===== config.mk =====
export PLATFORM = ihp-sg13g2
export DESIGN_NAME = fetch_unit
export DESIGN_NICKNAME = d
export VERILOG_FILES = /design/src/rtl/fetch_unit.sv
export SDC_FILE = /design/constraint.sdc
export NUM_CORES = 1
export LEC_CHECK = 0
export BUFFER_PORTS_ARGS = -buffer_cell sg13g2_buf_2
export CAP_MARGIN = 20
export CORE_UTILIZATION = 41
export DETAILED_ROUTE_END_ITERATION = 7
export REMOVE_ABC_BUFFERS = 1
export SLEW_MARGIN = 5
export SYNTH_ARGS = -nofsm -noshare
export SYNTH_HDL_FRONTEND = slang
export SYNTH_SLANG_ARGS = --single-unit

===== constraint.sdc =====
create_clock -name clk -period 1.5 [get_ports clk]
set_input_delay 0.15 -clock clk [delete_from_list [all_inputs] [get_ports clk]]
set_output_delay 0.15 -clock clk [all_outputs]
set_load 0.02 [all_outputs]

===== src/rtl/fetch_unit.sv =====
// Instruction-fetch stage: owns the PC, addresses imem and queues {pc, instr}
// pairs toward decode through a small valid/ready FIFO, with flush-on-redirect.
module fetch_unit #(
   parameter logic [63:0] RESET_PC = 64'h0,
   parameter int          DEPTH    = 4
) (
   input  logic        clk,
   input  logic        rst_n,
   input  logic        fetch_en,
   input  logic        redirect_valid,
   input  logic [63:0] redirect_pc,
   output logic [63:0] imem_pc,
   input  logic [31:0] imem_instr,
   output logic        out_valid,
   input  logic        out_ready,
   output logic [63:0] out_pc,
   output logic [31:0] out_instr,
   output logic        fetch_fault
);

   localparam int          AW      = $clog2(DEPTH);
   localparam logic [AW:0] DEPTH_C = (AW+1)'(DEPTH);

   logic [63:0]   pc_r;
   logic          fault_r;
   logic [AW-1:0] rd_r;
   logic [AW-1:0] wr_r;
   logic [AW:0]   count_r;
   logic [63:0]   mem_pc_r    [DEPTH];
   logic [31:0]   mem_instr_r [DEPTH];

   logic          empty_s;
   logic          pop_s;
   logic          push_s;

   // Handshake qualification; a full FIFO still accepts a push when the head leaves.
   always_comb begin
      empty_s = 1'b1;
      pop_s   = 1'b0;
      push_s  = 1'b0;
      if (count_r != '0) begin
         empty_s = 1'b0;
      end else begin
         empty_s = 1'b1;
      end
      pop_s  = ~empty_s & out_ready;
      push_s = fetch_en & ~fault_r & ~redirect_valid & ((count_r != DEPTH_C) | pop_s);
   end

   // PC register and misaligned-target fault flag; redirect wins over sequential fetch.
   always_ff @(posedge clk or negedge rst_n) begin
      if (!rst_n) begin
         pc_r    <= RESET_PC;
         fault_r <= 1'b0;
      end else if (redirect_valid) begin
         pc_r    <= redirect_pc;
         fault_r <= (redirect_pc[1:0] != 2'b00);
      end else if (push_s) begin
         pc_r    <= pc_r + 64'd4;
      end
   end

   // FIFO pointers and occupancy; a redirect discards everything, including a same-cycle pop.
   always_ff @(posedge clk or negedge rst_n) begin
      if (!rst_n) begin
         rd_r    <= '0;
         wr_r    <= '0;
         count_r <= '0;
      end else if (redirect_valid) begin
         rd_r    <= '0;
         wr_r    <= '0;
         count_r <= '0;
      end else begin
         if (push_s) begin
            wr_r <= wr_r + AW'(1);
         end
         if (pop_s) begin
            rd_r <= rd_r + AW'(1);
         end
         case ({push_s, pop_s})
            2'b10:   count_r <= count_r + (AW+1)'(1);
            2'b01:   count_r <= count_r - (AW+1)'(1);
            default: count_r <= count_r;
         endcase
      end
   end

   // FIFO storage, written with the PC and the instruction imem returns for it.
   always_ff @(posedge clk or negedge rst_n) begin
      if (!rst_n) begin
         for (int i = 0; i < DEPTH; i++) begin
            mem_pc_r[i]    <= 64'h0;
            mem_instr_r[i] <= 32'h0;
         end
      end else if (push_s) begin
         mem_pc_r[wr_r]    <= pc_r;
         mem_instr_r[wr_r] <= imem_instr;
      end
   end

   // Outputs come only from registers; data reads zero while the FIFO is empty.
   always_comb begin
      imem_pc     = pc_r;
      fetch_fault = fault_r;
      out_valid   = ~empty_s;
      out_pc      = 64'h0;
      out_instr   = 32'h0;
      if (!empty_s) begin
         out_pc    = mem_pc_r[rd_r];
         out_instr = mem_instr_r[rd_r];
      end else begin
         out_pc    = 64'h0;
         out_instr = 32'h0;
      end
   end

endmodule


Word level (Yosys, flattened, before mapping)
Index checks and enable logic that the tools add are counted.
Widths: inputs -> output; s select.
Storage, ports and cells
  word-level logic and storage cells: 61
  register bits: 456
Cells by class
  equal/unequal tests: 3
  $lt $le $gt $ge: 3
  bitwise gates (word level): 9
  reductions and logical operators: 6
  add/sub/neg operators: 5
  muxes and demuxes: 22
Operators with widths (number)
  $mux 64: 6
  $bwmux 256: 1
  $bmux 64 s2: 1
  $bwmux 128: 1
  $demux 64 s2: 1
  $mux 32: 4
  $add 64x3->64 const B: 1
  $bmux 32 s2: 1
  $demux 32 s2: 1
  $mux 2: 4
  $ge 3x3->1 const B: 2
  $not 2->3: 2
  $pmux 3 s2: 1
  $reduce_bool 2->1: 3
  $reduce_bool 3->1: 2
  $add 2x1->2 const B: 2
  $and 1x1->1: 4
  $add 3x1->3 const B: 1
  $lt 3x1->1 const B: 1
  $mux 3: 1
  $ne 3x3->1 const B: 1
  $sub 3x1->3 const B: 1
  $eq 2x1->1 const B: 1
  $eq 2x2->1 const B: 1
  other kinds (3): 4

Logic depth before layout (Yosys ltp)
Gate-level depths: netlist of run 1.
  depth in word-level cells: 7
  gate-level depth with buffers: 12
  depth with buffers taken out: 6

Worst setup path after synthesis of run 1
OpenSTA, ideal clock, no wires.
  kind: flip-flop to flip-flop
  from: reg pc_r[4], in the netlist imem_pc[4]
  to: reg pc_r[63], in the netlist imem_pc[63]
  cell stages (with the launch flop): 11
  period minus slack after synthesis: 1571 ps
  slack: -71 ps
  buffers on the path: 4
  arrival time: 1445 ps
  required time: 1374 ps
  path through: dfrbpq_1 > buf_16 > and4_1 > buf_8 > nand4_1 > buf_4 > nor4_2 > and4_1 > buf_2 > a21oi_1 > nand3b_1
Between the ends
  cells in the longest elaborated chain, start to end: 3
RTL lines
  from (decl): line 24  | logic [63:0] pc_r;
  from (signal assigned): line 56  | pc_r <= redirect_pc;
  from (signal assigned): line 59  | pc_r <= pc_r + 64'd4;
  $add 64x3->64: line 59
  $mux 64: line 58  | end else if (push_s) begin
  $mux 64: line 55  | end else if (redirect_valid) begin
Every way passes these cells. The select of a mux whose other input is x is not followed.
A chain may end at the register's enable or synchronous reset.

Worst setup path after layout of run 1
  from: reg pc_r[23], in the netlist imem_pc[23]
  to: reg pc_r[53], in the netlist imem_pc[53]
Same word-level chain as after synthesis.

==> results of run 1 <==
-- worst register-to-register path: stages, from the launching register on --
cell and delay (ns):
dfrbpq_1 0.23, nand3_1 0.17, buf_1 0.11, or4_1 0.22, nor3_2 0.19, buf_1 0.12
nand2_2 0.14, nor4_2 0.15, o21ai_1 0.10
-- cells in the mapped netlist --
cell	number	share of area (%)
a21o_1	6	0.19
a21oi_1	17	0.38
a221oi_1	3	0.11
a22oi_1	41	1.1
and2_1	15	0.34
and3_1	8	0.25
and4_1	7	0.25
buf_1	80	1.4
buf_16	1	0.11
buf_2	70	1.6
buf_4	34	1.2
buf_8	16	0.94
dfrbpq_1	456	56
inv_1	36	0.49
mux2_1	360	16
mux4_1	96	9.1
nand2_1	88	1.6
nand2_2	1	0.027
nand2b_1	28	0.63
nand3_1	34	0.77
nand3b_1	14	0.44
nand4_1	21	0.57
nor2_1	45	0.81
nor2b_1	109	2.5
nor3_1	24	0.54
nor3_2	1	0.041
nor4_1	10	0.27
nor4_2	4	0.22
o21ai_1	80	1.8
or2_1	2	0.045
or3_1	1	0.032
or4_1	4	0.14
xnor2_1	1	0.036
xor2_1	4	0.14
-- layout make-up --
cell class                 count  area [um2]
clock buffer                  81        3674
fill                        4754       43810
inverter                      36       201.4
multi-input combinational   1024       15930
sequential                   456       22350
timing repair buffer         772       10890
-- layout by cell type (no fill, tap or decap), types with 74 or more instances in the layout --
cell type | Yosys | layout
nand2_1 | 88 | 83
buf_8 | 16 | 143
buf_2 | 70 | 266
dlygate4sd3_1 | 0 | 74
buf_1 | 80 | 215
nor2b_2 | 0 | 75
o21ai_1 | 80 | 80
mux2_1 | 360 | 360
dfrbpq_1 | 456 | 450
buf_16 | 1 | 122
mux4_1 | 96 | 96
-- flip-flops by register name, summed over array words and instances, names as in the netlist --
name         cells
mem_pc_r       256
imem_pc         64
mem_instr_r    128
wr_r             2
fetch_fault      1
rd_r             2
count_r          3
-- through the flow --
stage,utilization (%),instances,power (uW)
finish,54.77,2369,34340
CTS,51.07,2286,34040
global route,54.77,2369,35250
floorplan,-,1516,21140
global placement,46.14,2159,22220
detailed placement,46.15,2161,22300
-- kinds of logic after synthesis --
logic type	count (synthesis)
muxes	456
DFF	456
and+or+nand+nor	416
buffers and inverters	237
AOI/OAI and AO/OA	147
xor gates and xnor gates	5
-- routing by layer --
metal | global-route usage, % | vias to the layer above | share of wire (%)
Metal1 | - | 7887 | -
Metal2 | 21.89 | 7450 | 52
Metal3 | 15.67 | 183 | 47
Metal4 | 0.08350 | 2 | 1.3
Metal5 | 0 | - | 0.012
-- path summary, 6_finish.rpt --
check | startpoint | end | slack, ns
setup / recovery | imem_pc[23]$_DFFE_PN0P_ | imem_pc[53]$_DFFE_PN0P_ | -0.07
hold / removal | redirect_pc[58] | imem_pc[58]$_DFFE_PN0P_ | 0.04
setup reg to reg | imem_pc[23]$_DFFE_PN0P_ | imem_pc[53]$_DFFE_PN0P_ | -0.07
hold reg to reg | mem_pc_r[18]$_DFFE_PN0P_ | mem_pc_r[18]$_DFFE_PN0P_ | 0.29
max in group asynchronous | rst_n | mem_instr_r[121]$_DFFE_PN0P_ | 0.66
min in group asynchronous | rst_n | mem_pc_r[193]$_DFFE_PN0P_ | 0.27
-- power by group --
part / total, uW / switching, uW / internal (uW)
combinational: 3810 / 1350 / 2460
sequential: 18900 / 521 / 18300
clock: 11700 / 3840 / 7840
total: 34300 / 5710 / 28600
-- timing repair --
action / in CTS / in global routing
gates resized for setup: 63 / 293
endpoints found under the setup margin: 118 / 410
hold endpoints to repair: 103 / 49
hold buffers: 37 / 37
setup buffers: 7 / 47
cloned: 0 / 0
pin swaps: 4 / 21
==> metrics.yaml, run 1 <==
cp_cell_sequence: "nand3_1, buf_1, or4_1, nor3_2, buf_1, nand2_2, nor4_2, o21ai_1"
die_w_um: 348
setup_slack_ns: -0.07190
core_area_um2: 96860
hold_viol_final: 0
worst-r2r-cell-count: 8
antenna_found_initial: 0
grt_overflow: 0
rsz0062_at_grt: "yes"
arrival_ns: 1.77
htree_levels: 4
clock_latency_ns: 0.34
vias: 15520
powerDensity_nw_per_um2: 647.5
path_buf_inv: 2
worstMarginPinSlew_ns: 0.2480
post-dp-hpwl_um: 66430
postSynthAreaPerCell_um2: 23.39
cts_tree: "built"
clk_path_buf_depth: 3
clk_pin_slew_ns: 0.02
fin_setup_tns_ns: -0.2085
clock_sinks: 456
pre_cts_ws_ns: -0.08330
synthMuxAreaShare_pct: 25.37
min_period_over_period_pct: 104.8
netlist_area_um2: 40170
finalWirelength_um: 88550
synth_compound_gate_area_share_pct: 3.596
initial_utilization_pct: 41.47
vias_per_cell: 6.552
numPortBuffers: 262
rows: 82
leakage_uw: 3.282
metal2_length_um: 46180
antenna_cells: 0
critPathKind: "reg2reg"
grt_use_total_pct: 9.274
worst_path_largest_cell_delay_ns: 0.23
ys_seq_elements: 456
path_delay_family: "simple AND/OR/NAND/NOR gates"
ys_seq_area_share_pct: 55.62
final_max_slew_viol_count: 0
slew_headroom_pct: 90.11
drt-initial-drc-count: 786
drcViolationCount: 0
wl_metal4_um: 1143
outcome: "finished, violations left"
taps: 0
synth-warning-count: 1
violations: "max-fanout violations, negative setup slack"
yosys.area_share.simple_pct: 9.441
layout_min_cycle_time_ns: 1.572
skew_ns: 0.01991
gp_congestion: 0.5297
final_antenna_net_count: 0
endpoint_kind: "register"
final_cell_area_um2: 53050
syn-instance-count: 1717
metal3_wirelength_um: 41210
die_h_um: 348
critPathRequiredTime_ns: 1.70
setup_viol: 8
drtPass1Iterations: 5
dieArea_um2: 121100
drive_above_1_share_pct: 28.75
cp_max_fo: 6
start_kind: "register"
io_pins: 263
drv_fanout: 1
placedInstanceArea_um2: 44700
grt_pass1_wl_um: 130300
path_depth: 8
grt_max_degree: 17
ir_drop_mv: 11.30
clock.fmax_ghz: 0.6362
synth_comb_area_leader: "multiplexers"
cp_common_cell: "buf_1"
hp-class: "in2reg"
drv_cap: 0
whs_ns: 0.03957
synthXorXnorAreaFrac_pct: 0.1807
root_buffer: "buf_16"
wl_per_cell_um: 37.38
area_growth_pct: 32.06
grt_pass1_vias: 16730
hold_path_depth: 3
nets: 2465
cts_buffers: 74
netlist-cell-type-count: 34
crit_slowest_cell: "dfrbpq_1"
(Power assumes the default switching activity.)
==> run 2: changes to the inputs <==
--- a/config.mk
+++ b/config.mk
@@ -7,7 +7,7 @@
 export LEC_CHECK = 0
 export BUFFER_PORTS_ARGS = -buffer_cell sg13g2_buf_2
 export CAP_MARGIN = 20
-export CORE_UTILIZATION = 41
+export CORE_UTILIZATION = 36
 export DETAILED_ROUTE_END_ITERATION = 7
 export REMOVE_ABC_BUFFERS = 1
 export SLEW_MARGIN = 5
==> constraint.sdc (replaced) <==
create_clock -name clk -period 1.4 [get_ports clk]
set_input_delay 0.14 -clock clk [delete_from_list [all_inputs] [get_ports clk]]
set_output_delay 0.14 -clock clk [all_outputs]
set_load 0.02 [all_outputs]
==> run 2 against run 1 <==
- the run still ends with max-fanout violations, negative setup slack unresolved
- flip-flop and latch count stayed put
- cell count is 0.38% higher
- sequential power rose by 7%
- core utilization decreased by 5.6 points
- design area is 1.7% higher
- clock-buffer cell count unchanged
- die area is 12% higher
- register-to-register slack got worse by 0.05 ns
- clock power grew 7%
- non-clock buffer count grew 9
- highest routed layer unchanged
==> metrics.yaml, run 2 (synthesis gave the netlist of run 1 again) <==
outcome: "finished, violations left"  # unchanged
violations: "max-fanout violations, negative setup slack"  # unchanged
clock.fmax_ghz: 0.6576  # was 0.6362 GHz
final_cell_mix: "453 x dfrbpq_1, 360 x mux2_1, 253 x buf_2"  # was 450 x dfrbpq_1, 360 x mux2_1, 266 x buf_2
vias_per_cell: 6.521  # was 6.552
hold_viol_final: 0  # unchanged
powerDensity_nw_per_um2: 682.8  # was 647.5 nW/um2
drv_cap: 0  # unchanged
drtPass1Iterations: 5  # unchanged
final_common_cell: "dfrbpq_1"  # unchanged
post-dp-hpwl_um: 69040  # was 66430 um
initial_utilization_pct: 36.61  # was 41.47%
dieArea_um2: 136200  # was 121100 um2
antenna_cells: 0  # unchanged
worstMarginPinSlew_ns: 0.2515  # was 0.2480 ns
area_growth_pct: 34.27  # was 32.06%
slew_headroom_pct: 89.97  # was 90.11%
antenna_found_initial: 0  # unchanged
clock_sinks: 456  # unchanged
p_int_uw: 30700  # was 28630 uW
dp.cells: 2188  # was 2161
drv_fanout: 1  # unchanged
p_comb_share_pct: 11.2  # was 11.1%
core_area_um2: 109700  # was 96860 um2
setup_slack_ns: -0.1206  # was -0.07190 ns
min_period_over_period_pct: 108.6  # was 104.8%
clock_latency_ns: 0.33  # was 0.34 ns
multiInputGateArea_um2: 16020  # was 15930 um2
nets: 2474  # was 2465
grt_use_total_pct: 8.623  # was 9.274%
hp-class: "in2reg"  # unchanged
start_kind: "register"  # unchanged
critPathRequiredTime_ns: 1.61  # was 1.70 ns
grt_max_degree: 17  # unchanged
grt_overflow: 0  # unchanged
final_antenna_net_count: 0  # unchanged
setup_viol: 83  # was 8
die_w_um: 369.0  # was 348 um
rows: 87  # was 82
skew_ns: 0.009152  # was 0.01991 ns
p_total_uw: 36820  # was 34340 uW
finalWirelength_um: 91390  # was 88550 um
p_clk_share_pct: 34.0  # about the same
seqPwrFrac_pct: 54.8  # was 54.9%
largest_register_ff_count: 256  # unchanged
clk_path_buf_depth: 3  # unchanged
cp_max_fo: 6  # unchanged
instances_no_fill: 2378  # was 2369
drive_above_1_share_pct: 30.28  # was 28.75%
layout_min_cycle_time_ns: 1.521  # was 1.572 ns
whs_ns: 0.03241  # was 0.03957 ns
cts_buffers: 74  # unchanged
regArea_um2: 22340  # was 22350 um2
vias: 15510  # was 15.52k
root_buffer: "buf_16"  # unchanged
cts_tree: "built"  # unchanged
ir_drop_mv: 10.64  # was 11.30 mV
gp_congestion: 0.5490  # was 0.5297
n_fill_cell: 5709  # was 4754
rsz0062_at_grt: "yes"  # unchanged
taps: 0  # unchanged
die_h_um: 369.0  # was 348 um
arrival_ns: 1.73  # was 1.77 ns
clk_pin_slew_ns: 0.02  # about the same
grt_pass1_wl_um: 135100  # was 130300 um
final_max_slew_viol_count: 0  # unchanged
numPortBuffers: 262  # unchanged
fin_setup_tns_ns: -3.759  # was -0.2085 ns
p_sw_share_pct: 16.61  # was 16.63%
drt-initial-drc-count: 784  # was 786
drcViolationCount: 0  # unchanged
htree_levels: 4  # unchanged
io_pins: 263  # unchanged
wl_per_cell_um: 38.43  # was 37.38 um
endpoint_kind: "register"  # unchanged
critPathKind: "reg2reg"  # unchanged
top_register: "mem_pc_r"  # unchanged
grt_pass1_vias: 17140  # was 16.73k
p_sw_uw: 6117  # was 5710 uW
leakage_uw: 4.057  # was 3.282 uW
[run 2: critical path: stages, from the launching register on]
cell	delay, ns
dfrbpq_1	0.18
and4_1	0.17
nand4_1	0.11
buf_4	0.12
buf_8	0.08
nor4_1	0.17
buf_2	0.13
nand4_1	0.10
buf_2	0.12
or4_1	0.17
nand3_1	0.05
[run 2: metrics by stage]
step | instance area, um2 | utilization [%] | setup WS (ns)
floorplan | 38040 | - | -4.749
global placement | 45570 | 41.54 | -0.2392
detailed placement | 45580 | 41.55 | -0.2462
CTS | 52120 | 47.50 | -0.1506
global route | 53930 | 49.16 | -0.2758
finish | 53930 | 49.16 | -0.1206
[run 2: timing repair]
item                       in CTS  in global routing
setup endpoints to repair     136                348
hold endpoints to repair      147                  0
pin swaps                      14                 43
setup buffers                  34                 32
hold buffers                   56                  0
resized for setup             190                209
[run 2: cell type report]
class	count	area share [%]
multi-input combinational	1024	29.70
clock buffer	81	6.813
inverter	36	0.3667
timing repair buffer	781	21.69
sequential	456	41.43
[run 2: power groups by stage]
stage                     clock, uW  combinational (uW)  sequential, uW
after floorplan                   0                2310           20300
after global routing          13100                4400           20300
final                         12500                4120           20200
after detailed placement          0                3590           20300
after global placement            0                3550           20300
after CTS                     12600                3940           20200
[run 2: final timing paths]
kind	startpoint	end	slack (ns)	cells after the start
worst min-delay path	redirect_pc[13]	imem_pc[13]$_DFFE_PN0P_	0.03	3
worst min register to register	mem_pc_r[23]$_DFFE_PN0P_	mem_pc_r[23]$_DFFE_PN0P_	0.28	2
worst max register to register	imem_pc[2]$_DFFE_PN0P_	imem_pc[42]$_DFFE_PN0P_	-0.12	10
min in group asynchronous	rst_n	mem_pc_r[76]$_DFFE_PN0P_	0.31	2
worst max-delay path	imem_pc[2]$_DFFE_PN0P_	imem_pc[42]$_DFFE_PN0P_	-0.12	10
max in group asynchronous	rst_n	mem_instr_r[117]$_DFFE_PN0P_	0.66	4
[run 2: layer usage]
metal | global-route usage, % | wire [um]
Metal2 | 19.39 | 45560
Metal3 | 15.32 | 44660
Metal4 | 0.08329 | 1156
Metal5 | 0 | 8
==> run 3: changes to the inputs <==
--- a/config.mk
+++ b/config.mk
@@ -5,6 +5,7 @@
 export SDC_FILE = /design/constraint.sdc
 export NUM_CORES = 1
 export LEC_CHECK = 0
+export ABC_AREA = 1
 export BUFFER_PORTS_ARGS = -buffer_cell sg13g2_buf_2
 export CAP_MARGIN = 20
 export CORE_UTILIZATION = 36
==> run 3 against run 2 <==
- the flow still finishes with violations (max-fanout violations, negative setup slack)
- sequential power increased by 6%
- synthesized cell count rose by 52%
- clock-buffer cell count unchanged
- largest cell class unchanged
- highest routed layer unchanged
==> metrics.yaml, run 3 <==
netlist_area_um2: 40200  # was 40170 um2
clk_pin_slew_ns: 0.03  # was 0.02 ns
final_cell_mix: "451 x dfrbpq_1, 450 x o21ai_1, 341 x nand2_1"  # was 453 x dfrbpq_1, 360 x mux2_1, 253 x buf_2
netlist-cell-type-count: 25  # was 34
final_max_slew_viol_count: 0  # unchanged
clock_latency_ns: 0.34  # was 0.33 ns
postSynthAreaPerCell_um2: 15.41  # was 23.39 um2
cp_max_fo: 3  # was 6
regArea_um2: 22350  # was 22340 um2
metal3_wirelength_um: 47330  # was 44660 um
grt_pass1_wl_um: 156200  # was 135100 um
die_w_um: 369.2  # was 369.0 um
hp-class: "in2reg"  # unchanged
drv_cap: 0  # unchanged
finalWirelength_um: 107500  # was 91390 um
crit_slowest_cell: "dfrbpq_1"  # unchanged
core_area_um2: 111000  # was 109700 um2
setup_slack_ns: -0.9984  # was -0.1206 ns
p_comb_share_pct: 33.4  # was 11.2%
slew_headroom_pct: 89.81  # was 89.97%
rsz0062_at_grt: "yes"  # unchanged
clk_path_buf_depth: 3  # unchanged
largest_register_ff_count: 256  # unchanged
vias_per_cell: 6.113  # was 6.521
root_buffer: "buf_16"  # unchanged
clock_sinks: 456  # unchanged
skew_ns: 0.01782  # was 0.009152 ns
violations: "max-fanout violations, negative setup slack"  # unchanged
leakage_uw: 3.808  # was 4.057 uW
synth_largest_area_cell: "dfrbpq_1"  # unchanged
ys_seq_elements: 456  # unchanged
p_sw_uw: 12250  # was 6117 uW
path_buf_inv: 25  # was 4
hold_viol_final: 0  # unchanged
cts_buffers: 74  # unchanged
grt_pass1_vias: 21550  # was 17.14k
htree_levels: 4  # unchanged
io_pins: 263  # unchanged
ir_drop_mv: 16.13  # was 10.64 mV
ys_top_cells_by_count: "456 x dfrbpq_1, 450 x o21ai_1, 357 x nand2_1"  # was 456 x dfrbpq_1, 360 x mux2_1, 109 x nor2b_1
highest-signal-layer: "Metal5"  # unchanged
worstMarginPinSlew_ns: 0.2555  # was 0.2515 ns
nets: 3615  # was 2474
endpoint_kind: "register"  # unchanged
arrival_ns: 2.59  # was 1.73 ns
area_growth_pct: 49.64  # was 34.27%
ys_seq_area_share_pct: 55.57  # was 55.62%
vias: 21510  # was 15.51k
drtPass1Iterations: 5  # unchanged
n_fill_cell: 5742  # was 5709
wl_metal4_um: 4039  # was 1156 um
grt_use_total_pct: 9.786  # was 8.623%
drive_above_1_share_pct: 27.17  # was 30.28%
dieArea_um2: 136300  # was 136200 um2
start_kind: "register"  # unchanged
layout_min_cycle_time_ns: 2.398  # was 1.521 ns
drt-initial-drc-count: 1133  # was 784
grt_overflow: 0  # unchanged
critPathKind: "reg2reg"  # unchanged
yosys_most_used_dff: "dfrbpq_1"  # unchanged
outcome: "finished, violations left"  # unchanged
cts_tree: "built"  # unchanged
syn-instance-count: 2609  # was 1717
antenna_found_initial: 0  # unchanged
cp_common_cell: "buf_1"
seqPwrFrac_pct: 42.0  # was 54.8%
fin_setup_tns_ns: -36.79  # was -3.759 ns
gp_congestion: 0.5431  # was 0.5490
drcViolationCount: 0  # unchanged
top_register: "mem_pc_r"  # unchanged
final_antenna_net_count: 0  # unchanged
min_period_over_period_pct: 171.3  # was 108.6%
drv_fanout: 1  # unchanged
worst_path_largest_cell_delay_ns: 0.19  # was 0.18 ns
rows: 88  # was 87
initial_utilization_pct: 36.23  # was 36.61%
setup_viol: 151  # was 83
path_delay_family: "buffers and inverters"  # was simple AND/OR/NAND/NOR gates
synth_area_leaders: "dfrbpq_1 56%, o21ai_1 10%, a21oi_1 6.9%"  # was dfrbpq_1 56%, mux2_1 16%, mux4_1 9.1%
taps: 0  # unchanged
p_sw_share_pct: 23.91  # was 16.61%
critPathRequiredTime_ns: 1.60  # was 1.61 ns
metal2_length_um: 56150  # was 45560 um
pre_cts_ws_ns: -0.8541  # was -0.2462 ns
synth.top_cell.area_share_pct: 55.57  # was 55.62%
wl_per_cell_um: 30.56  # was 38.43 um
clock.fmax_ghz: 0.4169  # was 0.6576 GHz
antenna_cells: 0  # unchanged
multiInputGateArea_um2: 16020  # unchanged
synth_most_common_cell: "dfrbpq_1"  # unchanged
post-dp-hpwl_um: 76090  # was 69040 um
numPortBuffers: 262  # unchanged
die_h_um: 369.2  # was 369.0 um
p_int_uw: 38960  # was 30700 uW
synth-warning-count: 1  # unchanged
p_clk_share_pct: 24.5  # was 34.0%
powerDensity_nw_per_um2: 851.2  # was 682.8 nW/um2
grt_max_degree: 17  # unchanged
final_common_cell: "dfrbpq_1"  # unchanged
[run 3: kinds of logic after synthesis]
| kind of cell | count (synthesis) | synth area share, % |
|---|---|---|
| compound gates | 811 | 18.57 |
| xor+xnor | 32 | 1.155 |
| buf+inv | 446 | 7.095 |
| flops | 456 | 55.57 |
| simple gates | 864 | 17.61 |
[run 3: timing repair]
item                       CTS  global route
resized for setup          546           234
setup endpoints to repair  372           462
hold endpoints to repair    81            59
hold buffers                51            20
pin swaps                  120            72
setup buffers              131            83
[run 3: metrics by stage]
| stage | power, uW | instance area [um2] | utilization (%) | instances | hold slack, ns |
|---|---|---|---|---|---|
| final | 51210 | 60160 | 54.21 | 3519 | 0.06800 |
| after global routing | 53020 | 60160 | 54.21 | 3519 | 0.006735 |
| after CTS | 49310 | 57580 | 51.89 | 3481 | 0.0007235 |
| after detailed placement | 31060 | 47440 | 42.76 | 3238 | 0.2772 |
| after global placement | 30940 | 47420 | 42.74 | 3235 | 0.2728 |
| after floorplan | 25950 | 38590 | - | 2390 | 0.1987 |
[run 3: power groups by stage]
stage | Combinational (uW) | Sequential [uW] | Clock (uW)
3_5_place_dp | 9450 | 21600 | 0
4_1_cts | 15200 | 21500 | 12600
6_report | 17100 | 21500 | 12500
5_1_grt | 18200 | 21700 | 13100
3_3_place_gp | 9360 | 21600 | 0
2_1_floorplan | 4420 | 21500 | 0
[run 3: routing by layer]
| metal | GRT usage (%) | vias to the layer above |
|---|---|---|
| Metal3 | 16.02 | 605 |
| Metal4 | 0.2471 | 2 |
| Metal1 | - | 10820 |
| Metal2 | 23.58 | 10080 |
| Metal5 | 0 | - |
[run 3: path summary, 6_finish.rpt]
| path | slack (ns) | cells after the start | end | startpoint |
|---|---|---|---|---|
| max | -1.0 | 29 | imem_pc[4]$_DFFE_PN0P_ | imem_pc[2]$_DFFE_PN0P_ |
| min reg2reg | 0.28 | 2 | mem_pc_r[228]$_DFFE_PN0P_ | mem_pc_r[228]$_DFFE_PN0P_ |
| max in group asynchronous | 0.73 | 3 | mem_instr_r[30]$_DFFE_PN0P_ | rst_n |
| min | 0.07 | 3 | imem_pc[57]$_DFFE_PN0P_ | redirect_pc[57] |
| max reg2reg | -1.0 | 29 | imem_pc[4]$_DFFE_PN0P_ | imem_pc[2]$_DFFE_PN0P_ |
| min in group asynchronous | 0.30 | 3 | mem_pc_r[77]$_DFFE_PN0P_ | rst_n |
[run 3: final cells by class]
| cell class | count | share of cell area (%) |
|---|---|---|
| Clock buffer | 81 | 6.108 |
| Inverter | 227 | 2.169 |
| Sequential cell | 456 | 37.15 |
| Timing Repair Buffer | 1048 | 27.94 |
| Multi-Input combinational cell | 1707 | 26.63 |
[run 3: worst register-to-register path, delay by kind of cell (launching register included)]
kind,cells,stage delay [ns]
compound gates,2,0.15
buf+inv,25,1.75
xor+xnor,1,0.09
simple gates,1,0.07
flops,1,0.19
